The PDK used here is ASAP7 with modified .lib files: the timing, capacitance and power values were changed, while the .lef, .gds and wire RC files are unchanged. All results below are for the modified .lib, and differ from what the original PDK gives.

File: src/rtl/vga_pkg.sv
// Shared VGA timing defaults and capture FSM state type for the frame-capture block.
package vga_pkg;

  localparam int unsigned H_ACTIVE_DEF = 640;
  localparam int unsigned H_FRONT_DEF  = 16;
  localparam int unsigned H_SYNC_DEF   = 96;
  localparam int unsigned H_BACK_DEF   = 48;
  localparam int unsigned V_ACTIVE_DEF = 480;
  localparam int unsigned V_FRONT_DEF  = 10;
  localparam int unsigned V_SYNC_DEF   = 2;
  localparam int unsigned V_BACK_DEF   = 33;
  localparam int unsigned ADDR_W_DEF   = 19;

  localparam int unsigned H_TOTAL_DEF = H_ACTIVE_DEF + H_FRONT_DEF + H_SYNC_DEF + H_BACK_DEF;
  localparam int unsigned V_TOTAL_DEF = V_ACTIVE_DEF + V_FRONT_DEF + V_SYNC_DEF + V_BACK_DEF;

  typedef enum logic [1:0] {
    IDLE    = 2'd0,
    ARMED   = 2'd1,
    CAPTURE = 2'd2
  } capture_state_t;

  // Bits needed to hold a counter that saturates at max_val.
  function automatic int unsigned cnt_width(input int unsigned max_val);
    return $clog2(max_val + 1);
  endfunction

endpackage

File: src/rtl/vga_sync_tracker.sv
// Recovers pixel coordinates from VGA sync edges; flags active pixels and over-long lines.
module vga_sync_tracker
  import vga_pkg::*;
#(
  parameter int unsigned H_ACTIVE = H_ACTIVE_DEF,
  parameter int unsigned H_FRONT  = H_FRONT_DEF,
  parameter int unsigned H_SYNC   = H_SYNC_DEF,
  parameter int unsigned H_BACK   = H_BACK_DEF,
  parameter int unsigned V_ACTIVE = V_ACTIVE_DEF,
  parameter int unsigned V_FRONT  = V_FRONT_DEF,
  parameter int unsigned V_SYNC   = V_SYNC_DEF,
  parameter int unsigned V_BACK   = V_BACK_DEF
) (
  input  logic clk,
  input  logic reset,
  input  logic pix_en,
  input  logic h_sync,
  input  logic v_sync,
  output logic vs_fall_c,
  output logic active_c,
  output logic line_err_c
);

  localparam int unsigned H_TOTAL = H_ACTIVE + H_FRONT + H_SYNC + H_BACK;
  localparam int unsigned V_TOTAL = V_ACTIVE + V_FRONT + V_SYNC + V_BACK;
  localparam int unsigned HCW     = cnt_width(H_TOTAL);
  localparam int unsigned VCW     = cnt_width(V_TOTAL);
  localparam int unsigned H_LO    = H_SYNC + H_BACK;
  localparam int unsigned H_HI    = H_LO + H_ACTIVE;
  localparam int unsigned V_LO    = V_SYNC + V_BACK;
  localparam int unsigned V_HI    = V_LO + V_ACTIVE;

  logic           prev_hs;
  logic           prev_vs;
  logic           hs_fall_c;
  logic [HCW-1:0] hcnt;
  logic [HCW-1:0] hcnt_nxt;
  logic [VCW-1:0] vcnt;
  logic [VCW-1:0] vcnt_nxt;

  // Next coordinates; the active window is judged on the post-update values.
  always_comb begin
    hs_fall_c = pix_en & prev_hs & ~h_sync;
    vs_fall_c = pix_en & prev_vs & ~v_sync;
    hcnt_nxt  = hcnt;
    vcnt_nxt  = vcnt;
    if (pix_en) begin
      if (hs_fall_c) begin
        hcnt_nxt = '0;
      end else if (hcnt != HCW'(H_TOTAL)) begin
        hcnt_nxt = hcnt + HCW'(1);
      end
      if (vs_fall_c) begin
        vcnt_nxt = '0;
      end else if (hs_fall_c && (vcnt != VCW'(V_TOTAL))) begin
        vcnt_nxt = vcnt + VCW'(1);
      end
    end
    line_err_c = pix_en && (hcnt != HCW'(H_TOTAL)) && (hcnt_nxt == HCW'(H_TOTAL));
    active_c   = pix_en
              && (hcnt_nxt >= HCW'(H_LO)) && (hcnt_nxt < HCW'(H_HI))
              && (vcnt_nxt >= VCW'(V_LO)) && (vcnt_nxt < VCW'(V_HI));
  end

  always_ff @(posedge clk or posedge reset) begin
    if (reset) begin
      prev_hs <= 1'b1;
      prev_vs <= 1'b1;
      hcnt    <= '0;
      vcnt    <= '0;
    end else if (pix_en) begin
      prev_hs <= h_sync;
      prev_vs <= v_sync;
      hcnt    <= hcnt_nxt;
      vcnt    <= vcnt_nxt;
    end
  end

endmodule

File: src/rtl/vga_frame_capture.sv
// Single-shot VGA frame grabber: arm, wait for vsync, write one frame of active pixels
// to a linear frame-buffer port.
module vga_frame_capture
  import vga_pkg::*;
#(
  parameter int unsigned H_ACTIVE = H_ACTIVE_DEF,
  parameter int unsigned H_FRONT  = H_FRONT_DEF,
  parameter int unsigned H_SYNC   = H_SYNC_DEF,
  parameter int unsigned H_BACK   = H_BACK_DEF,
  parameter int unsigned V_ACTIVE = V_ACTIVE_DEF,
  parameter int unsigned V_FRONT  = V_FRONT_DEF,
  parameter int unsigned V_SYNC   = V_SYNC_DEF,
  parameter int unsigned V_BACK   = V_BACK_DEF,
  parameter int unsigned ADDR_W   = ADDR_W_DEF
) (
  input  logic              clk,
  input  logic              reset,
  input  logic              pix_en,
  input  logic              h_sync,
  input  logic              v_sync,
  input  logic [7:0]        rgb,
  input  logic              arm,
  output logic              busy,
  output logic              wr_en,
  output logic [ADDR_W-1:0] wr_addr,
  output logic [7:0]        wr_data,
  output logic              frame_done,
  output logic              line_err,
  output logic              frame_err
);

  localparam int unsigned FRAME_PIX = H_ACTIVE * V_ACTIVE;

  logic vs_fall_c;
  logic active_c;
  logic line_err_c;
  logic last_pix_c;

  capture_state_t    state;
  capture_state_t    state_nxt;
  logic [ADDR_W-1:0] pix_cnt;
  logic [ADDR_W-1:0] pix_cnt_nxt;
  logic              busy_nxt;
  logic              wr_en_nxt;
  logic [ADDR_W-1:0] wr_addr_nxt;
  logic [7:0]        wr_data_nxt;
  logic              frame_done_nxt;
  logic              line_err_nxt;
  logic              frame_err_nxt;

  vga_sync_tracker #(
    .H_ACTIVE (H_ACTIVE),
    .H_FRONT  (H_FRONT),
    .H_SYNC   (H_SYNC),
    .H_BACK   (H_BACK),
    .V_ACTIVE (V_ACTIVE),
    .V_FRONT  (V_FRONT),
    .V_SYNC   (V_SYNC),
    .V_BACK   (V_BACK)
  ) u_sync_tracker (
    .clk        (clk),
    .reset      (reset),
    .pix_en     (pix_en),
    .h_sync     (h_sync),
    .v_sync     (v_sync),
    .vs_fall_c  (vs_fall_c),
    .active_c   (active_c),
    .line_err_c (line_err_c)
  );

  assign last_pix_c = (pix_cnt == ADDR_W'(FRAME_PIX - 1));

  // Next-state and write-port decode; busy lingers one clk after returning to IDLE.
  always_comb begin
    state_nxt      = state;
    pix_cnt_nxt    = pix_cnt;
    busy_nxt       = busy;
    wr_en_nxt      = 1'b0;
    wr_addr_nxt    = wr_addr;
    wr_data_nxt    = wr_data;
    frame_done_nxt = 1'b0;
    line_err_nxt   = line_err | line_err_c;
    frame_err_nxt  = frame_err;
    case (state)
      IDLE: begin
        busy_nxt = 1'b0;
        if (arm) begin
          state_nxt     = ARMED;
          busy_nxt      = 1'b1;
          pix_cnt_nxt   = '0;
          line_err_nxt  = line_err_c;
          frame_err_nxt = 1'b0;
        end
      end
      ARMED: begin
        if (vs_fall_c) begin
          state_nxt = CAPTURE;
        end
      end
      CAPTURE: begin
        if (vs_fall_c) begin
          frame_err_nxt = 1'b1;
          state_nxt     = IDLE;
        end else if (active_c) begin
          wr_en_nxt   = 1'b1;
          wr_addr_nxt = pix_cnt;
          wr_data_nxt = rgb;
          pix_cnt_nxt = pix_cnt + ADDR_W'(1);
          if (last_pix_c) begin
            frame_done_nxt = 1'b1;
            state_nxt      = IDLE;
          end
        end
      end
      default: begin
        state_nxt = IDLE;
      end
    endcase
  end

  always_ff @(posedge clk or posedge reset) begin
    if (reset) begin
      state      <= IDLE;
      pix_cnt    <= '0;
      busy       <= 1'b0;
      wr_en      <= 1'b0;
      wr_addr    <= '0;
      wr_data    <= '0;
      frame_done <= 1'b0;
      line_err   <= 1'b0;
      frame_err  <= 1'b0;
    end else begin
      state      <= state_nxt;
      pix_cnt    <= pix_cnt_nxt;
      busy       <= busy_nxt;
      wr_en      <= wr_en_nxt;
      wr_addr    <= wr_addr_nxt;
      wr_data    <= wr_data_nxt;
      frame_done <= frame_done_nxt;
      line_err   <= line_err_nxt;
      frame_err  <= frame_err_nxt;
    end
  end

endmodule
File: config.mk
export PLATFORM = asap7
export DESIGN_NAME = vga_frame_capture
export DESIGN_NICKNAME = d
export VERILOG_FILES = /design/src/rtl/vga_pkg.sv /design/src/rtl/vga_sync_tracker.sv /design/src/rtl/vga_frame_capture.sv
export SDC_FILE = /design/constraint.sdc
export NUM_CORES = 1
export LEC_CHECK = 0
export BC_NLDM_LIB_FILES = /design/modified/asap7sc7p5t_AO_RVT_FF_nldm_211120.lib /design/modified/asap7sc7p5t_INVBUF_RVT_FF_nldm_220122.lib /design/modified/asap7sc7p5t_OA_RVT_FF_nldm_211120.lib /design/modified/asap7sc7p5t_SIMPLE_RVT_FF_nldm_211120.lib /design/modified/asap7sc7p5t_SEQ_RVT_FF_nldm_220123.lib
export BUFFER_PORTS_ARGS = -buffer_cell BUFx2_ASAP7_75t_R
export CORE_ASPECT_RATIO = 0.7
export CORE_MARGIN = 0.5
export CORE_UTILIZATION = 45
export CORNER = BC
export CTS_BUF_LIST = BUFx8_ASAP7_75t_R BUFx16f_ASAP7_75t_R
export DETAILED_ROUTE_END_ITERATION = 10
export GPL_ROUTABILITY_DRIVEN = 1
export PLACE_DENSITY = 0.65
export RECOVER_POWER = 25
export SLEW_MARGIN = 5
export SYNTH_ARGS = -nofsm -noshare
export SYNTH_HDL_FRONTEND = slang
export SYNTH_SLANG_ARGS = --single-unit
File: constraint.sdc
# times in ps, capacitances in fF
create_clock -name clk -period 760 [get_ports clk]
set_input_delay 76 -clock clk [delete_from_list [all_inputs] [get_ports clk]]
set_output_delay 76 -clock clk [all_outputs]
set_load 5 [all_outputs]
File: asap7_excerpts/config.mk
# Excerpt of asap7/config.mk
# The design's config.mk overrides what is set with ?=.
export DONT_USE_CELLS          = *x1p*_ASAP7* *xp*_ASAP7*
export DONT_USE_CELLS          += SDF* ICG*
export IO_PLACER_H             ?= M4
export IO_PLACER_V             ?= M5
export MIN_ROUTING_LAYER       ?= M2
export MIN_CLK_ROUTING_LAYER   ?= M4
export MAX_ROUTING_LAYER       ?= M7
File: asap7_excerpts/tech.lef
# Excerpt of asap7/lef/asap7_tech_1x_201209.lef
LAYER M1
  TYPE ROUTING ;
  DIRECTION VERTICAL ;
  PITCH 0.036 ;
  WIDTH 0.018 ;
END M1
LAYER M2
  TYPE ROUTING ;
  DIRECTION HORIZONTAL ;
  WIDTH 0.018 ;
  PITCH 0.045 0.036 ;
END M2
LAYER M3
  TYPE ROUTING ;
  DIRECTION VERTICAL ;
  PITCH 0.036 ;
  WIDTH 0.018 ;
END M3
LAYER M4
  TYPE ROUTING ;
  DIRECTION HORIZONTAL ;
  PITCH 0.048 ;
  WIDTH 0.024 ;
END M4
LAYER M5
  TYPE ROUTING ;
  DIRECTION VERTICAL ;
  PITCH 0.048 ;
  WIDTH 0.024 ;
END M5
LAYER M6
  TYPE ROUTING ;
  DIRECTION HORIZONTAL ;
  PITCH 0.064 ;
  WIDTH 0.032 ;
END M6
LAYER M7
  TYPE ROUTING ;
  DIRECTION VERTICAL ;
  PITCH 0.064 ;
  WIDTH 0.032 ;
  TYPE ROUTING ;
  DIRECTION VERTICAL ;
END M7
# Excerpt of asap7/lef/asap7sc7p5t_28_R_1x_220121a.lef
SITE asap7sc7p5t
  CLASS CORE ;
  SIZE 0.054 BY 0.270 ;
END asap7sc7p5t
File: asap7_excerpts/setRC.tcl
# Excerpt of asap7/setRC.tcl
# kohm/um and fF/um, for estimates until the routed wires are extracted.
set_layer_rc -layer M2 -resistance 4.62311E-02 -capacitance 1.84542E-01
set_layer_rc -layer M3 -resistance 3.63251E-02 -capacitance 1.53955E-01
set_layer_rc -layer M4 -resistance 2.03083E-02 -capacitance 1.89434E-01
set_layer_rc -layer M5 -resistance 1.93005E-02 -capacitance 1.71593E-01
set_layer_rc -layer M6 -resistance 1.18619E-02 -capacitance 1.76146E-01
set_layer_rc -layer M7 -resistance 1.25311E-02 -capacitance 1.47030E-01
set_wire_rc -signal -resistance 3.23151E-02 -capacitance 1.73323E-01
set_wire_rc -clock -resistance 5.13971E-02 -capacitance 1.44549E-01
File: asap7_excerpts/modified/cells.lib
/* modified .lib (not the original values) */
/* Excerpt of the modified library that the flow read. It holds, for a selection of cell families,
   the type with the most instances after synthesis of the first run. It also covers part of the
   worst setup path after layout of the first run. Delay tables are given for some arcs of that
   path, cut to the rows and columns near its slews and loads. The other tables are samples, cut to
   their first index points. Units and nominal conditions, the same in each file, are given once.
   Everything else is left out. */
/* /design/modified/asap7sc7p5t_AO_RVT_FF_nldm_211120.lib (modified) */
library (asap7sc7p5t_AO_RVT_FF_nldm_211120) {
  delay_model : table_lookup;
  capacitive_load_unit (1,ff);
  leakage_power_unit : "1pW";
  time_unit : "1ps";
  voltage_unit : "1V";
  nom_voltage : 0.77;
  lu_table_template (delay_template_7x7_x1) {
    variable_1 : input_net_transition;
    variable_2 : total_output_net_capacitance;
  }
  cell (AO211x2_ASAP7_75t_R) {
    area : 0.23328;
    pin (Y) {
      direction : output;
      function : "(A1 * A2) + (B) + (C)";
      timing () {
        related_pin : "A2";
        timing_sense : positive_unate;
        timing_type : combinational;
        cell_rise (delay_template_7x7_x1) {
          index_1 ("20, 40");
          index_2 ("1.44, 2.88");
          values ( \
            "41.5946, 46.4872", \
            "47.4894, 52.4524" \
          );
        }
      }
    }
    pin (A1) {
      direction : input;
      capacitance : 1.22882;
    }
    pin (A2) {
      direction : input;
      capacitance : 1.16442;
    }
    pin (B) {
      direction : input;
      capacitance : 1.11165;
    }
    pin (C) {
      direction : input;
      capacitance : 1.1612;
    }
  }
  cell (AO21x1_ASAP7_75t_R) {
    area : 0.08748;
    leakage_power () {
      value : 134.505;
    }
    pin (Y) {
      direction : output;
      function : "(A1 * A2) + (B)";
    }
    pin (A1) {
      direction : input;
      capacitance : 0.76261;
    }
    pin (A2) {
      direction : input;
      capacitance : 0.780033;
    }
    pin (B) {
      direction : input;
      capacitance : 0.780389;
    }
  }
}
/* /design/modified/asap7sc7p5t_INVBUF_RVT_FF_nldm_220122.lib (modified) */
library (asap7sc7p5t_INVBUF_RVT_FF_nldm_211120) {
  lu_table_template (delay_template_7x7_x1) {
    variable_1 : input_net_transition;
    variable_2 : total_output_net_capacitance;
  }
  power_lut_template (power_template_7x7_x1) {
    variable_1 : input_transition_time;
    variable_2 : total_output_net_capacitance;
  }
  cell (BUFx2_ASAP7_75t_R) {
    area : 0.0729;
    leakage_power () {
      value : 122.64;
    }
    pin (Y) {
      direction : output;
      function : "A";
    }
    pin (A) {
      direction : input;
      capacitance : 0.877104;
    }
  }
  cell (BUFx3_ASAP7_75t_R) {
    area : 0.08748;
    pin (Y) {
      direction : output;
      function : "A";
      timing () {
        related_pin : "A";
        timing_sense : positive_unate;
        timing_type : combinational;
        cell_rise (delay_template_7x7_x1) {
          index_1 ("40, 80");
          index_2 ("11.52, 23.04, 46.08");
          values ( \
            "55.8921, 75.3515, 114.142", \
            "65.0668, 84.6431, 123.443" \
          );
        }
      }
    }
    pin (A) {
      direction : input;
      capacitance : 1.05414;
    }
  }
  cell (INVx1_ASAP7_75t_R) {
    area : 0.04374;
    leakage_power () {
      value : 72.408;
    }
    pin (Y) {
      direction : output;
      function : "!A";
      timing () {
        related_pin : "A";
        timing_sense : negative_unate;
        timing_type : combinational;
        cell_rise (delay_template_7x7_x1) {
          index_1 ("5, 10");
          index_2 ("0.72, 1.44");
          values ( \
            "5.45694, 7.53187", \
            "7.00985, 9.29875" \
          );
        }
      }
      internal_power () {
        related_pin : "A";
        rise_power (power_template_7x7_x1) {
          index_1 ("5, 10");
          index_2 ("0.72, 1.44");
          values ( \
            "0.121769, 0.125411", \
            "0.117243, 0.119434" \
          );
        }
      }
    }
    pin (A) {
      direction : input;
      capacitance : 0.957202;
    }
  }
}
/* /design/modified/asap7sc7p5t_OA_RVT_FF_nldm_211120.lib (modified) */
library (asap7sc7p5t_OA_RVT_FF_nldm_211120) {
  lu_table_template (delay_template_7x7_x1) {
    variable_1 : input_net_transition;
    variable_2 : total_output_net_capacitance;
  }
  cell (OAI21x1_ASAP7_75t_R) {
    area : 0.11664;
    leakage_power () {
      value : 173.076;
    }
    pin (Y) {
      direction : output;
      function : "(!A1 * !A2) + (!B)";
      timing () {
        related_pin : "A1";
        timing_sense : negative_unate;
        timing_type : combinational;
        cell_rise (delay_template_7x7_x1) {
          index_1 ("5, 10, 20");
          index_2 ("0.72, 1.44");
          values ( \
            "9.83509, 12.3067", \
            "11.7771, 14.2099", \
            "15.0181, 18.0271" \
          );
        }
      }
    }
    pin (A1) {
      direction : input;
      capacitance : 1.38792;
    }
    pin (A2) {
      direction : input;
      capacitance : 1.20839;
    }
    pin (B) {
      direction : input;
      capacitance : 1.54436;
    }
  }
}
/* /design/modified/asap7sc7p5t_SIMPLE_RVT_FF_nldm_211120.lib (modified) */
library (asap7sc7p5t_SIMPLE_RVT_FF_nldm_250407) {
  lu_table_template (delay_template_7x7) {
    variable_1 : input_net_transition;
    variable_2 : total_output_net_capacitance;
  }
  power_lut_template (power_template_7x7) {
    variable_1 : input_transition_time;
    variable_2 : total_output_net_capacitance;
  }
  cell (AND3x1_ASAP7_75t_R) {
    area : 0.08748;
    cell_leakage_power : 86.4063;
    leakage_power () {
      value : 86.4063;
    }
    pin (Y) {
      direction : output;
      function : "(A * B * C)";
      timing () {
        related_pin : "A";
        timing_sense : positive_unate;
        timing_type : combinational;
        cell_rise (delay_template_7x7) {
          index_1 ("5, 10");
          index_2 ("0.72, 1.44, 2.88");
          values ( \
            "26.9378, 31.3159, 38.7917", \
            "29.0853, 33.4391, 40.9033" \
          );
        }
      }
      internal_power () {
        related_pin : "C";
        rise_power (power_template_7x7) {
          index_1 ("5, 10, 20");
          index_2 ("0.72, 1.44, 2.88");
          values ( \
            "0.249866, 0.256652, 0.26484", \
            "0.242498, 0.249211, 0.257425", \
            "0.235663, 0.240054, 0.247371" \
          );
        }
      }
    }
    pin (A) {
      direction : input;
      capacitance : 0.986516;
    }
    pin (B) {
      direction : input;
      capacitance : 0.924795;
    }
    pin (C) {
      direction : input;
      capacitance : 0.97458;
    }
  }
  cell (NAND2x1_ASAP7_75t_R) {
    area : 0.08748;
    cell_leakage_power : 114.646;
    leakage_power () {
      value : 114.646;
    }
    pin (Y) {
      direction : output;
      function : "(!A) + (!B)";
    }
    pin (A) {
      direction : input;
      capacitance : 1.08977;
    }
    pin (B) {
      direction : input;
      capacitance : 1.09136;
    }
  }
  cell (NAND2x2_ASAP7_75t_R) {
    area : 0.1458;
    pin (Y) {
      direction : output;
      function : "(!A) + (!B)";
      timing () {
        related_pin : "B";
        timing_sense : negative_unate;
        timing_type : combinational;
        cell_rise (delay_template_7x7) {
          index_1 ("80, 160, 320");
          index_2 ("1.44, 2.88");
          values ( \
            "20.7993, 26.2141", \
            "29.4234, 36.4175", \
            "43.3491, 52.5931" \
          );
        }
      }
    }
    pin (A) {
      direction : input;
      capacitance : 2.12008;
    }
    pin (B) {
      direction : input;
      capacitance : 2.24398;
    }
  }
  cell (NOR2x1_ASAP7_75t_R) {
    area : 0.08748;
    cell_leakage_power : 111.012;
    leakage_power () {
      value : 111.012;
    }
    pin (Y) {
      direction : output;
      function : "(!A * !B)";
      timing () {
        related_pin : "A";
        timing_sense : negative_unate;
        timing_type : combinational;
        cell_rise (delay_template_7x7) {
          index_1 ("5, 10, 20");
          index_2 ("0.72, 1.44");
          values ( \
            "8.78647, 11.2328", \
            "10.3647, 12.8891", \
            "12.398, 15.4077" \
          );
        }
      }
    }
    pin (A) {
      direction : input;
      capacitance : 1.40538;
    }
    pin (B) {
      direction : input;
      capacitance : 1.42441;
    }
  }
  cell (OR3x1_ASAP7_75t_R) {
    area : 0.08748;
    cell_leakage_power : 93.1926;
    leakage_power () {
      value : 93.1926;
    }
    pin (Y) {
      direction : output;
      function : "(A) + (B) + (C)";
    }
    pin (A) {
      direction : input;
      capacitance : 0.967469;
    }
    pin (B) {
      direction : input;
      capacitance : 0.907517;
    }
    pin (C) {
      direction : input;
      capacitance : 0.956477;
    }
  }
  cell (OR4x1_ASAP7_75t_R) {
    area : 0.10206;
    pin (Y) {
      direction : output;
      function : "(A) + (B) + (C) + (D)";
      timing () {
        related_pin : "D";
        timing_sense : positive_unate;
        timing_type : combinational;
        cell_fall (delay_template_7x7) {
          index_1 ("5, 10, 20, 40");
          index_2 ("1.44, 2.88");
          values ( \
            "32.0413, 37.3602", \
            "32.9372, 38.2505", \
            "34.6482, 39.9612", \
            "37.4029, 42.7925" \
          );
        }
      }
    }
    pin (A) {
      direction : input;
      capacitance : 0.972256;
    }
    pin (B) {
      direction : input;
      capacitance : 0.908195;
    }
    pin (C) {
      direction : input;
      capacitance : 0.906254;
    }
    pin (D) {
      direction : input;
      capacitance : 0.933056;
    }
  }
  cell (TIEHIx1_ASAP7_75t_R) {
    area : 0.04374;
    cell_leakage_power : 1.83347;
    leakage_power () {
      value : 1.83347;
    }
    pin (H) {
      direction : output;
      function : "1";
    }
  }
  cell (XNOR2x2_ASAP7_75t_R) {
    area : 0.16038;
    pin (Y) {
      direction : output;
      function : "(A * B) + (!A * !B)";
      timing () {
        related_pin : "B";
        timing_sense : non_unate;
        timing_type : combinational;
        cell_rise (delay_template_7x7) {
          index_1 ("20, 40");
          index_2 ("1.44, 2.88, 5.76");
          values ( \
            "40.7184, 44.5005, 51.2974", \
            "46.7333, 50.5192, 57.3196" \
          );
        }
      }
    }
    pin (A) {
      direction : input;
      capacitance : 1.08224;
    }
    pin (B) {
      direction : input;
      capacitance : 1.01434;
    }
  }
  cell (XOR2x2_ASAP7_75t_R) {
    area : 0.16038;
    cell_leakage_power : 200.304;
    leakage_power () {
      value : 200.304;
    }
    pin (Y) {
      direction : output;
      function : "(A * !B) + (!A * B)";
    }
    pin (A) {
      direction : input;
      capacitance : 0.995826;
    }
    pin (B) {
      direction : input;
      capacitance : 1.08174;
    }
  }
}
/* /design/modified/asap7sc7p5t_SEQ_RVT_FF_nldm_220123.lib (modified) */
library (asap7sc7p5t_SEQ_RVT_FF_nldm_220123) {
  lu_table_template (delay_template_7x7) {
    variable_1 : input_net_transition;
    variable_2 : total_output_net_capacitance;
  }
  power_lut_template (passive_power_template_7x1) {
    variable_1 : input_transition_time;
  }
  cell (DFFASRHQNx1_ASAP7_75t_R) {
    area : 0.37908;
    leakage_power () {
      value : 528.159;
    }
    pin (QN) {
      direction : output;
      function : "IQN";
      timing () {
        related_pin : "CLK";
        timing_sense : non_unate;
        timing_type : rising_edge;
        cell_fall (delay_template_7x7) {
          index_1 ("20, 40, 80");
          index_2 ("2.88, 5.76, 11.52");
          values ( \
            "80.7366, 95.9534, 120.495", \
            "87.274, 102.503, 127.059", \
            "95.9826, 111.205, 135.787" \
          );
        }
      }
    }
    pin (CLK) {
      direction : input;
      capacitance : 0.714476;
      internal_power () {
        when : "(!D * !RESETN * !SETN * !QN)";
        rise_power (passive_power_template_7x1) {
          index_1 ("5, 10, 20");
          values ( \
            "0.257565, 0.253838, 0.250228" \
          );
        }
      }
    }
    pin (D) {
      direction : input;
      capacitance : 0.885269;
    }
    pin (RESETN) {
      direction : input;
      capacitance : 1.14013;
    }
    pin (SETN) {
      direction : input;
      capacitance : 1.65353;
    }
    ff (IQN,IQNN) {
      clear : "!SETN";
      clocked_on : "CLK";
      next_state : "!D";
      preset : "!RESETN";
    }
  }
}
Results with the modified .lib:
Use of the excerpt's cells after synthesis of the first run:

Instances and area
* INVx1: number 80, area 3.499 um^2
* DFFASRHQNx1: number 75, area 28.431 um^2
* AND3x1: number 49, area 4.287 um^2
* AO21x1: number 31, area 2.712 um^2
* NOR2x1: number 19, area 1.662 um^2
* OR3x1: number 19, area 1.662 um^2
* OAI21x1: number 18, area 2.100 um^2
* NAND2x1: number 14, area 1.225 um^2
* BUFx2: number 13, area 0.948 um^2
* OR4x1: number 11, area 1.123 um^2
* BUFx3: number 7, area 0.612 um^2
* XOR2x2: number 3, area 0.481 um^2
* XNOR2x2: number 2, area 0.321 um^2
* AO211x2: number 1, area 0.233 um^2
* TIEHIx1: number 1, area 0.044 um^2
* other types (24): number 128, area 15.353 um^2
* all cells: number 471, area 64.691 um^2

Slew, load and delay along the final worst setup path of the first run:

With extracted wires. A load is pins plus wire; the timer also models wire resistance, so a delay can differ from the table's value at that load.

* kind: register to register
* launch clock arrival: 91.2 ps

Arc by arc
* DFFASRHQNx1: pins CLK to QN, transitions rise to fall, wire delay to the input 0.0 ps, input transition 27.8 ps, output load 8.30 fF, arc delay 108.9 ps, arrival at the output 200.2 ps
* OR3x4: pins A to Y, transitions fall to fall, wire delay to the input 0.6 ps, input transition 86.5 ps, output load 1.00 fF, arc delay 58.7 ps, arrival at the output 259.5 ps
* OR4x1: pins D to Y, transitions fall to fall, wire delay to the input 0.1 ps, input transition 15.4 ps, output load 2.26 fF, arc delay 36.8 ps, arrival at the output 296.3 ps
* XNOR2x2: pins B to Y, transitions fall to rise, wire delay to the input 0.2 ps, input transition 22.0 ps, output load 4.47 fF, arc delay 48.5 ps, arrival at the output 345.1 ps
* AO211x2: pins A2 to Y, transitions rise to rise, wire delay to the input 0.8 ps, input transition 31.7 ps, output load 1.64 fF, arc delay 45.7 ps, arrival at the output 391.5 ps
* AO31x2: pins A2 to Y, transitions rise to rise, wire delay to the input 0.2 ps, input transition 21.3 ps, output load 2.07 fF, arc delay 35.9 ps, arrival at the output 427.6 ps
* AOI211x1: pins A1 to Y, transitions rise to fall, wire delay to the input 0.1 ps, input transition 20.8 ps, output load 13.94 fF, arc delay 120.5 ps, arrival at the output 548.2 ps
* NAND2x2: pins B to Y, transitions fall to rise, wire delay to the input 2.2 ps, input transition 248.8 ps, output load 2.27 fF, arc delay 41.9 ps, arrival at the output 592.3 ps
* BUFx3: pins A to Y, transitions rise to rise, wire delay to the input 0.1 ps, input transition 46.1 ps, output load 26.23 fF, arc delay 79.6 ps, arrival at the output 671.9 ps
* AOI211x1: pins A2 to Y, transitions rise to fall, wire delay to the input 5.8 ps, input transition 113.4 ps, output load 0.94 fF, arc delay 56.9 ps, arrival at the output 734.7 ps

* arrival: 734.8 ps
* required time: 834.2 ps
* path slack: 99.4 ps

Results with the modified .lib:
==> metrics list, run 1 <==
- Pwr dens: 5420 mW/mm^2
* Number of flip-flops and latches in the synthesized netlist: 75
- The net count of the finished layout is 598.
* Area of the mapped netlist: 64.7 sq um
* Largest area contributor in the netlist: DFFASRHQNx1_ASAP7_75t_R
* Switching power: 208 uW
- Detailed placement finished with a half-perimeter wire length of 854 microns.
- Area inside the core boundary: 142 sq um
* Max-slew headroom: -7.17%
- CTS HTree Levels: 3
- Number of design rule violations left after detail routing: 0
- In this run, the clock network consumes 27.8% of the power.
- Combinational cells account for 35.7% of the total power.
* DIE AREA: 169 sq um
- Post-DP Area: 71.3 sq um
- VDD sags by at most 1.51 mV.
* Predominant post-synthesis flop cell: DFFASRHQNx1_ASAP7_75t_R
* Max Clock Freq: 1510 MHz
- TritonCTS clock tree: done
- Row cnt: 37
- For this run, the share of the core covered by cells in the final layout is 51.7%.
* Switching portion of total power: 52.0%
* Post-route minimum period: 661 ps
- At the end of routability-driven placement, the weighted congestion stood at 0.551.
* Share of final-layout standard cells stronger than drive strength 1: 22.4%
* Average wire length per cell after detail routing: 1.81 microns
- Total clock sinks: 75
* Critical path required time: 834 ps
* Largest incremental delay on the critical path: 121 ps
- The critical path is of the reg2reg type.
- In this run the vertical extent of the chip is 11.0 microns.
- Via/cell ratio: 7.07
* Sequential cell fraction of total power: 36.5%
- Number of nets still failing antenna checks after routing: 0
- In this run the static leakage power is 0.0684 uW.
- Entering global routing, the biggest net connects 43 pins.
- Buffers on Ports: 45
- Number of cells produced by synthesis: 471
- The synthesized design devotes to its leading area cell type 43.9% of total area.
- Max_cap viols: 1
- The worst hold path belongs to the class in2reg.
- Arrival time of data at the critical path endpoint: 735 ps
* Setup Viol. Count Final: 0
- Design internal power: 192 uW
- TritonCTS buffer count: 9
- The final number of hold-violating endpoints came to 0.
* Router iterations before antenna repair: 4
- Hold slack final: 4.88 ps
- Setup TNS: 0 ps
- Among the stages of the critical path, the cell type that occurs most often is AOI211x1_ASAP7_75t_R.
- The via count of the first global-routing pass came to 4,135.
- Ranking of synthesized cells by area: DFFASRHQNx1_ASAP7_75t_R (44%), AND3x1_ASAP7_75t_R (6.6%), INVx1_ASAP7_75t_R (5.4%)
* Routed WL: 1.20 mm
* Residual overflow from global routing: 0
- For this run, the number of Yosys warnings is 1.
- Violations in the final reports: max-capacitance violations, max-slew violations
- In this run, placement finished with an instance count of 642.
- Unrepaired setup endpoints after global routing: false
- For this run, asynchronously set or reset flops after synthesis account for 100%.
* Proportion of synthesized chip area in sequential cells: 43.9%
* Clock transition at the register clock pins on the worst setup and hold paths after CTS: 28 ps
- Starting density of the core: 45.4%
- Pin placement for this block handled 46 I/O pins.
* Worst Setup End Kind: flop
- Clock latency on the worst-skew pair, taken at its later pin, is 92 ps.
- Each instance of the synthesized netlist takes up on average 0.137 sq um.
- Of all nets on the critical path, the largest fanout is 23.
- After routing the design area is 73.6 sq um.
- After the flow finishes, the layout carries non-filler instances totaling 663.
* Transition time at the pin with the least slew margin: 343 ps
* Result of the run: finished, violations left
* Drt first-iter violations: 80
* Clock Path Buffers: 2
- Slowest CP cell: AOI211x1_ASAP7_75t_R
- The synthesized netlist contains 39 unique library cells.
- The die is 15.3 microns wide.
- The final critical path takes up 86.9% of the cycle.
* Largest clock skew in the final design: 6.24 ps
- The worst setup path is launched from a flop.
- In the global route stage, overall resource usage came out at 9.08%.
- The count of final max-slew check failures is 78.
* Relative area change from synthesis to final layout: 13.8%
- CTS Root Cell: BUFx8_ASAP7_75t_R
- Global-route wire length before repair: 1.99 mm
- The most common cell in the synthesized netlist is INVx1_ASAP7_75t_R.
- The signal on the critical path passes through OR3x4 > OR4x1 > XNOR2x2 > AO211x2 > AO31x2 > AOI211x1 > NAND2x2 > BUFx3 > AOI211x1.
* Antenna cells: 0
- After synthesis, the most frequently instantiated cells are INVx1_ASAP7_75t_R (80), DFFASRHQNx1_ASAP7_75t_R (75), AND3x1_ASAP7_75t_R (49).
- For this block, the via count after detailed routing is 4,687.
## cell families after synthesis
| logic type | share of synthesized area [%] |
|---|---|
| AOI/OAI and AO/OA | 20.9 |
| xor gates and xnor gates | 1.24 |
| buffers and inverters | 9.96 |
| DFF | 43.9 |
| other | 0.0676 |
| and+or+nand+nor | 23.9 |
## worst max-delay path, delay by kind of cell, from the launching register on
kind	cells	cell delay, ps
AO/OA/AOI/OAI	4	259
XOR/XNOR	1	49
buffers and inverters	1	80
flip-flops	1	109
AND/OR/NAND/NOR	3	137
## timing repair
| action | 4_1_cts | 5_1_grt |
|---|---|---|
| hold endpoints to repair | 0 | 5 |
| hold buffers | 0 | 5 |
| setup buffers | 0 | 0 |
| gates resized for setup | 0 | 0 |
## sequential cells by signal, indices dropped and copies added, names as in the netlist, 2 cells and up
| signal | flops |
|---|---|
| wr_data | 8 |
| pix_cnt | 19 |
| wr_addr | 19 |
| state | 2 |
| u_sync_tracker.vcnt | 10 |
| u_sync_tracker.hcnt | 10 |
## routing by layer
layer  GRT usage, %  vias up  wire length [microns]
M6                0        0                      0
M5             1.87        0                     18
M4             2.73       31                    115
M7                0        -                      0
M1                -     1765                      -
M2             23.7     2628                    502
M3             16.6      263                    560
## layout by cell type, fill, tap and decap left out, types with 7 or more instances in the layout
| cell | count |
|---|---|
| OA211x2_ASAP7_75t_R | 9 |
| AOI21x1_ASAP7_75t_R | 29 |
| INVx1_ASAP7_75t_R | 82 |
| NOR2x1_ASAP7_75t_R | 19 |
| BUFx2_ASAP7_75t_R | 51 |
| AND3x1_ASAP7_75t_R | 49 |
| OR5x1_ASAP7_75t_R | 10 |
| AO21x1_ASAP7_75t_R | 31 |
| BUFx8_ASAP7_75t_R | 9 |
| TIEHIx1_ASAP7_75t_R | 75 |
| DFFASRHQNx1_ASAP7_75t_R | 75 |
| OR2x2_ASAP7_75t_R | 7 |
| AND2x2_ASAP7_75t_R | 10 |
| OR3x1_ASAP7_75t_R | 19 |
| OAI21x1_ASAP7_75t_R | 18 |
| NAND2x1_ASAP7_75t_R | 13 |
| AND4x1_ASAP7_75t_R | 12 |
| OR4x1_ASAP7_75t_R | 11 |
| OA21x2_ASAP7_75t_R | 12 |
## power groups by stage
stage          combinational, uW  sequential (uW)  clock [uW]
2_1_floorplan                122              143           0
3_3_place_gp                 141              148           0
3_5_place_dp                 142              148           0
4_1_cts                      143              146         112
5_1_grt                      149              148         117
6_report                     143              146         111
## cell type report
cell class | count | area, sq um
inverters | 82 | 3.63
multi-input cells | 285 | 29.8
tie cells | 75 | 3.28
fillers | 742 | 68.8
repair buffers | 56 | 4.27
clock buffers | 9 | 1.57
well taps | 74 | 2.16
clock inverters | 7 | 0.437
flip-flops and latches | 75 | 28.4
## per-stage QoR
stage               worst slack (ps)  total power [uW]
floorplan                        193               265
global placement                71.2               290
detailed placement              60.9               291
CTS                              104               400
global route                    77.8               414
finish                          99.4               399
## worst paths after layout
path / to / startpoint / slack (ps) / depth (start not counted)
max reg2reg: wr_addr[0] / u_sync_tracker.vcnt[0] / 99 / 9
max: wr_addr[0] / u_sync_tracker.vcnt[0] / 99 / 9
min in group asynchronous: u_sync_tracker.hcnt[5] / reset / 44 / 2
min: wr_data[2] / rgb[2] / 5 / 2
max in group asynchronous: wr_en / reset / 434 / 3
min reg2reg: wr_addr[2] / wr_addr[2] / 73 / 1
Power figures use the tool's default switching activity.
==> run 2, diff against run 1 <==
--- a/config.mk
+++ b/config.mk
@@ -5,6 +5,7 @@
 export SDC_FILE = /design/constraint.sdc
 export NUM_CORES = 1
 export LEC_CHECK = 0
+export ABC_AREA = 1
 export BC_NLDM_LIB_FILES = /design/modified/asap7sc7p5t_AO_RVT_FF_nldm_211120.lib /design/modified/asap7sc7p5t_INVBUF_RVT_FF_nldm_220122.lib /design/modified/asap7sc7p5t_OA_RVT_FF_nldm_211120.lib /design/modified/asap7sc7p5t_SIMPLE_RVT_FF_nldm_211120.lib /design/modified/asap7sc7p5t_SEQ_RVT_FF_nldm_220123.lib
 export BUFFER_PORTS_ARGS = -buffer_cell BUFx2_ASAP7_75t_R
 export CORE_ASPECT_RATIO = 0.7
@@ -14,7 +15,6 @@
 export CTS_BUF_LIST = BUFx8_ASAP7_75t_R BUFx16f_ASAP7_75t_R
 export DETAILED_ROUTE_END_ITERATION = 10
 export GPL_ROUTABILITY_DRIVEN = 1
-export PLACE_DENSITY = 0.65
 export RECOVER_POWER = 25
 export SLEW_MARGIN = 5
 export SYNTH_ARGS = -nofsm -noshare
Results with the modified .lib:
==> metrics list, run 2 <==
* Result of the run: finished, violations left
- The checks that failed: max-capacitance violations, max-slew violations.
* Clock Path Buffers: 2
* Average wire length per cell after detail routing: 1.59 microns
* Weighted congestion at the end of routability-driven global placement: 0.540
- The count of final max-slew check failures was 78.
- The final number of hold-violating endpoints was 0.
- Cells with a size suffix above 1 make up 15.3% of the layout.
- After clock tree synthesis, the clock-pin slew on the worst setup and hold paths is 28 ps.
- Number of flip-flops and latches in the synthesized netlist: 75
- Pwr dens: 3930 mW/mm^2
- The finished cells cover 86.1 sq um.
- Drt first-iter violations: 59
- Setup repair after global routing left no endpoint under its margin.
- The clock drives 75 sinks.
- Area inside the core boundary: 167 sq um
* Slowest CP cell: DFFASRHQNx1_ASAP7_75t_R
- # resized after CTS: 0
- Post-DP Area: 83.3 sq um
- Predominant post-synthesis flop cell: DFFASRHQNx1_ASAP7_75t_R
- The layout has 942 filler cells.
- Once detail routing completed, the nets flagged for antenna violations numbered 0.
- Largest incremental delay on the critical path: 118 ps
- CP cell instances: NOR2x1 > NAND3x1 > OAI21x1 > BUFx3 > NAND2x1 > NAND2x1 > NAND2x1 > OAI21x1 > OAI21x1 > NAND2x1 > NAND2x2 > NOR2x1 > NAND2x1 > INVx2 > NAND2x1 > NAND2x1
- Grouping stages by cell kind, the critical path spends the most delay in simple AND/OR/NAND/NOR gates.
* Number of cells produced by synthesis: 604
- Max Clock Freq: 1620 MHz
* Highest fanout seen on the critical path: 28
- Residual overflow from global routing: 0
- Buffers on Ports: 45
- Of the synthesized area, sequential elements account for 37.6%.
- DP Wirelength: 956 microns
- Antenna cells: 0
- Critical path required time: 845 ps
- Total leakage power: 0.0798 uW
* Critical Path Start Type: flop
* Post-route minimum period: 617 ps
- The worst-case IR drop observed on VDD is 1.41 mV.
- Largest net degree at the start of global routing: 41
- NAND2x1_ASAP7_75t_R is the most common cell in the netlist.
* Number of global-route vias before repair: 4,700
* TritonCTS clock tree: done
- For the worst-skew pair, the clock arrives at the later sink with an insertion delay of 92 ps.
* Number of vias in the routed layout: 4,913
- The largest registers in the layout are pix_cnt x19, wr_addr x19.
- Largest clock skew in the final design: 5.52 ps
* Routed WL: 1.30 mm
- Setup TNS: 0 ps
- TritonCTS buffer count: 9
- The critical path contains buffers and inverters numbering 2 combined.
- The die covers 195 sq um.
- Worst Setup End Kind: flop
- Tot GR Track Use: 8.73%
- Area of the mapped netlist: 75.6 sq um
* Period Utilization, post-route: 81.2%
- In this run the clock root is driven by a BUFx8_ASAP7_75t_R.
* Hold slack final: 17.2 ps
- Once the floorplan was initialized, standard cells occupied 45.3% of the core.
* Arrival time of data at the critical path endpoint: 702 ps
* Share of the core filled with cells: 51.6%
- Max-slew headroom: -10.5%
- Cell mode on critical path: NAND2x1_ASAP7_75t_R
* Critical setup path kind: reg2reg
- The min-delay analysis places its worst path in the category in2reg.
- The area growth from synthesis to layout is 13.9%.
- Counting flops with an async set or reset pin after synthesis yields a share of 100%.
- The first detailed-routing pass ran for 4 iterations.
- Die height: 11.8 microns
- Global-route wire length before repair: 2.18 mm
* Most used cells in the layout excluding fill and tap cells: NAND2x1_ASAP7_75t_R (197), INVx1_ASAP7_75t_R (124), DFFASRHQNx1_ASAP7_75t_R (75), TIEHIx1_ASAP7_75t_R (75), BUFx2_ASAP7_75t_R (54)
- Row cnt: 40
- Summed over its instances, the top area cell type makes up 37.6% of the synthesized netlist area.
- For this run, the number of Yosys warnings is 1.
* CTS HTree Levels: 3
* Largest area contributor in the netlist: DFFASRHQNx1_ASAP7_75t_R
* Max_cap viols: 1
- Using the TritonRoute via totals, the vias-per-cell ratio works out to 6.01.
- By count the netlist is led by NAND2x1_ASAP7_75t_R (197), INVx1_ASAP7_75t_R (122), DFFASRHQNx1_ASAP7_75t_R (75).
- Ports: 46
* Die W: 16.5 microns
- Number of design rule violations left after detail routing: 0
- Ranking of synthesized cells by area: DFFASRHQNx1_ASAP7_75t_R (38%), NAND2x1_ASAP7_75t_R (23%), NAND3x1_ASAP7_75t_R (7.9%)
- Overall power consumption after layout is estimated at 338 uW.
- A synthesized cell averages 0.125 sq um.
- Leaving out fill and tap cells, the most frequent cell in the layout is NAND2x1_ASAP7_75t_R.
- Transition time at the pin with the least slew margin: 354 ps
- Setup violations remaining at the end of the flow were counted as 0.
* Final Net Count: 746
- Unique masters post-synth: 29
[run 2: cell count changes after synthesis, sizes merged, moves of 18 or more]
cell	delta
OR3	-18
NAND3	+34
NAND2	+207
NOR2	+23
AOI21	-28
AO21	-23
AND3	-38
INV	+44
[run 2: cell families (layout without fill, tap and decap cells)]
family | after synthesis | in the layout | synth area share, %
and+or+nand+nor | 332 | 332 | 44.6
buffers and inverters | 140 | 199 | 9.40
DFF | 75 | 75 | 37.6
AOI/OAI and AO/OA | 53 | 53 | 7.72
xor gates and xnor gates | 3 | 3 | 0.637
other | 1 | 75 | 0.0579
[run 2: final timing paths]
kind,from,endpoint,slack (ps),cells past startpoint
max,u_sync_tracker.vcnt[0],wr_addr[0],143,16
min,v_sync,u_sync_tracker.prev_vs,17,3
max reg2reg,u_sync_tracker.vcnt[0],wr_addr[0],143,16
min reg2reg,frame_err,frame_err,69,1
max in group asynchronous,reset,pix_cnt[15],450,3
min in group asynchronous,reset,u_sync_tracker.hcnt[2],39,2
[run 2: area by class of cell]
type / count / area, sq um / area share (%)
clock buffers: 11 / 1.92 / 2.24
clock inverters: 5 / 0.335 / 0.390
inverters: 126 / 5.55 / 6.46
multi-input cells: 388 / 39.9 / 46.4
flip-flops and latches: 75 / 28.4 / 33.0
well taps: 80 / 2.33 / 2.71
tie cells: 75 / 3.28 / 3.81
repair buffers: 57 / 4.26 / 4.95
[run 2: power breakdown]
part / switching [uW] / internal, uW / total, uW / leakage [uW]
combinational: 103 / 24.7 / 127 / 0.0558
sequential: 12.7 / 79.9 / 92.6 / 0.0211
clock: 75.7 / 42.6 / 118 / 0.00283
total: 191 / 147 / 338 / 0.0798
[run 2: per-stage QoR]
stage / setup slack, ps / cells
2_1_floorplan: 236 / 678
3_3_place_gp: 97.0 / 793
3_5_place_dp: 88.1 / 793
4_1_cts: 146 / 817
5_1_grt: 114 / 817
6_report: 143 / 817
[run 2: repair_timing]
action / CTS / global route
setup buffers: 0 / 0
endpoints found under the hold margin: 8 / 0
hold buffers: 8 / 0
[run 2: layer usage]
metal / GRT usage, % / wire, microns / vias to the layer above
M1: - / - / 1995
M2: 22.6 / 615 / 2711
M3: 16.1 / 588 / 182
M4: 2.78 / 79 / 25
M5: 1.64 / 19 / 0
M6: 0 / 0 / 0
M7: 0 / 0 / -
[run 2: worst reg2reg max path, stage delays in order, from the launching register on]
cell,delay (ps)
DFFASRHQNx1_ASAP7_75t_R,118
NOR2x1_ASAP7_75t_R,34
NAND3x1_ASAP7_75t_R,20
OAI21x1_ASAP7_75t_R,33
BUFx3_ASAP7_75t_R,63
NAND2x1_ASAP7_75t_R,19
NAND2x1_ASAP7_75t_R,10
NAND2x1_ASAP7_75t_R,17
OAI21x1_ASAP7_75t_R,25
OAI21x1_ASAP7_75t_R,17
NAND2x1_ASAP7_75t_R,13
NAND2x2_ASAP7_75t_R,18
NOR2x1_ASAP7_75t_R,16
NAND2x1_ASAP7_75t_R,59
INVx2_ASAP7_75t_R,89
NAND2x1_ASAP7_75t_R,48
NAND2x1_ASAP7_75t_R,11
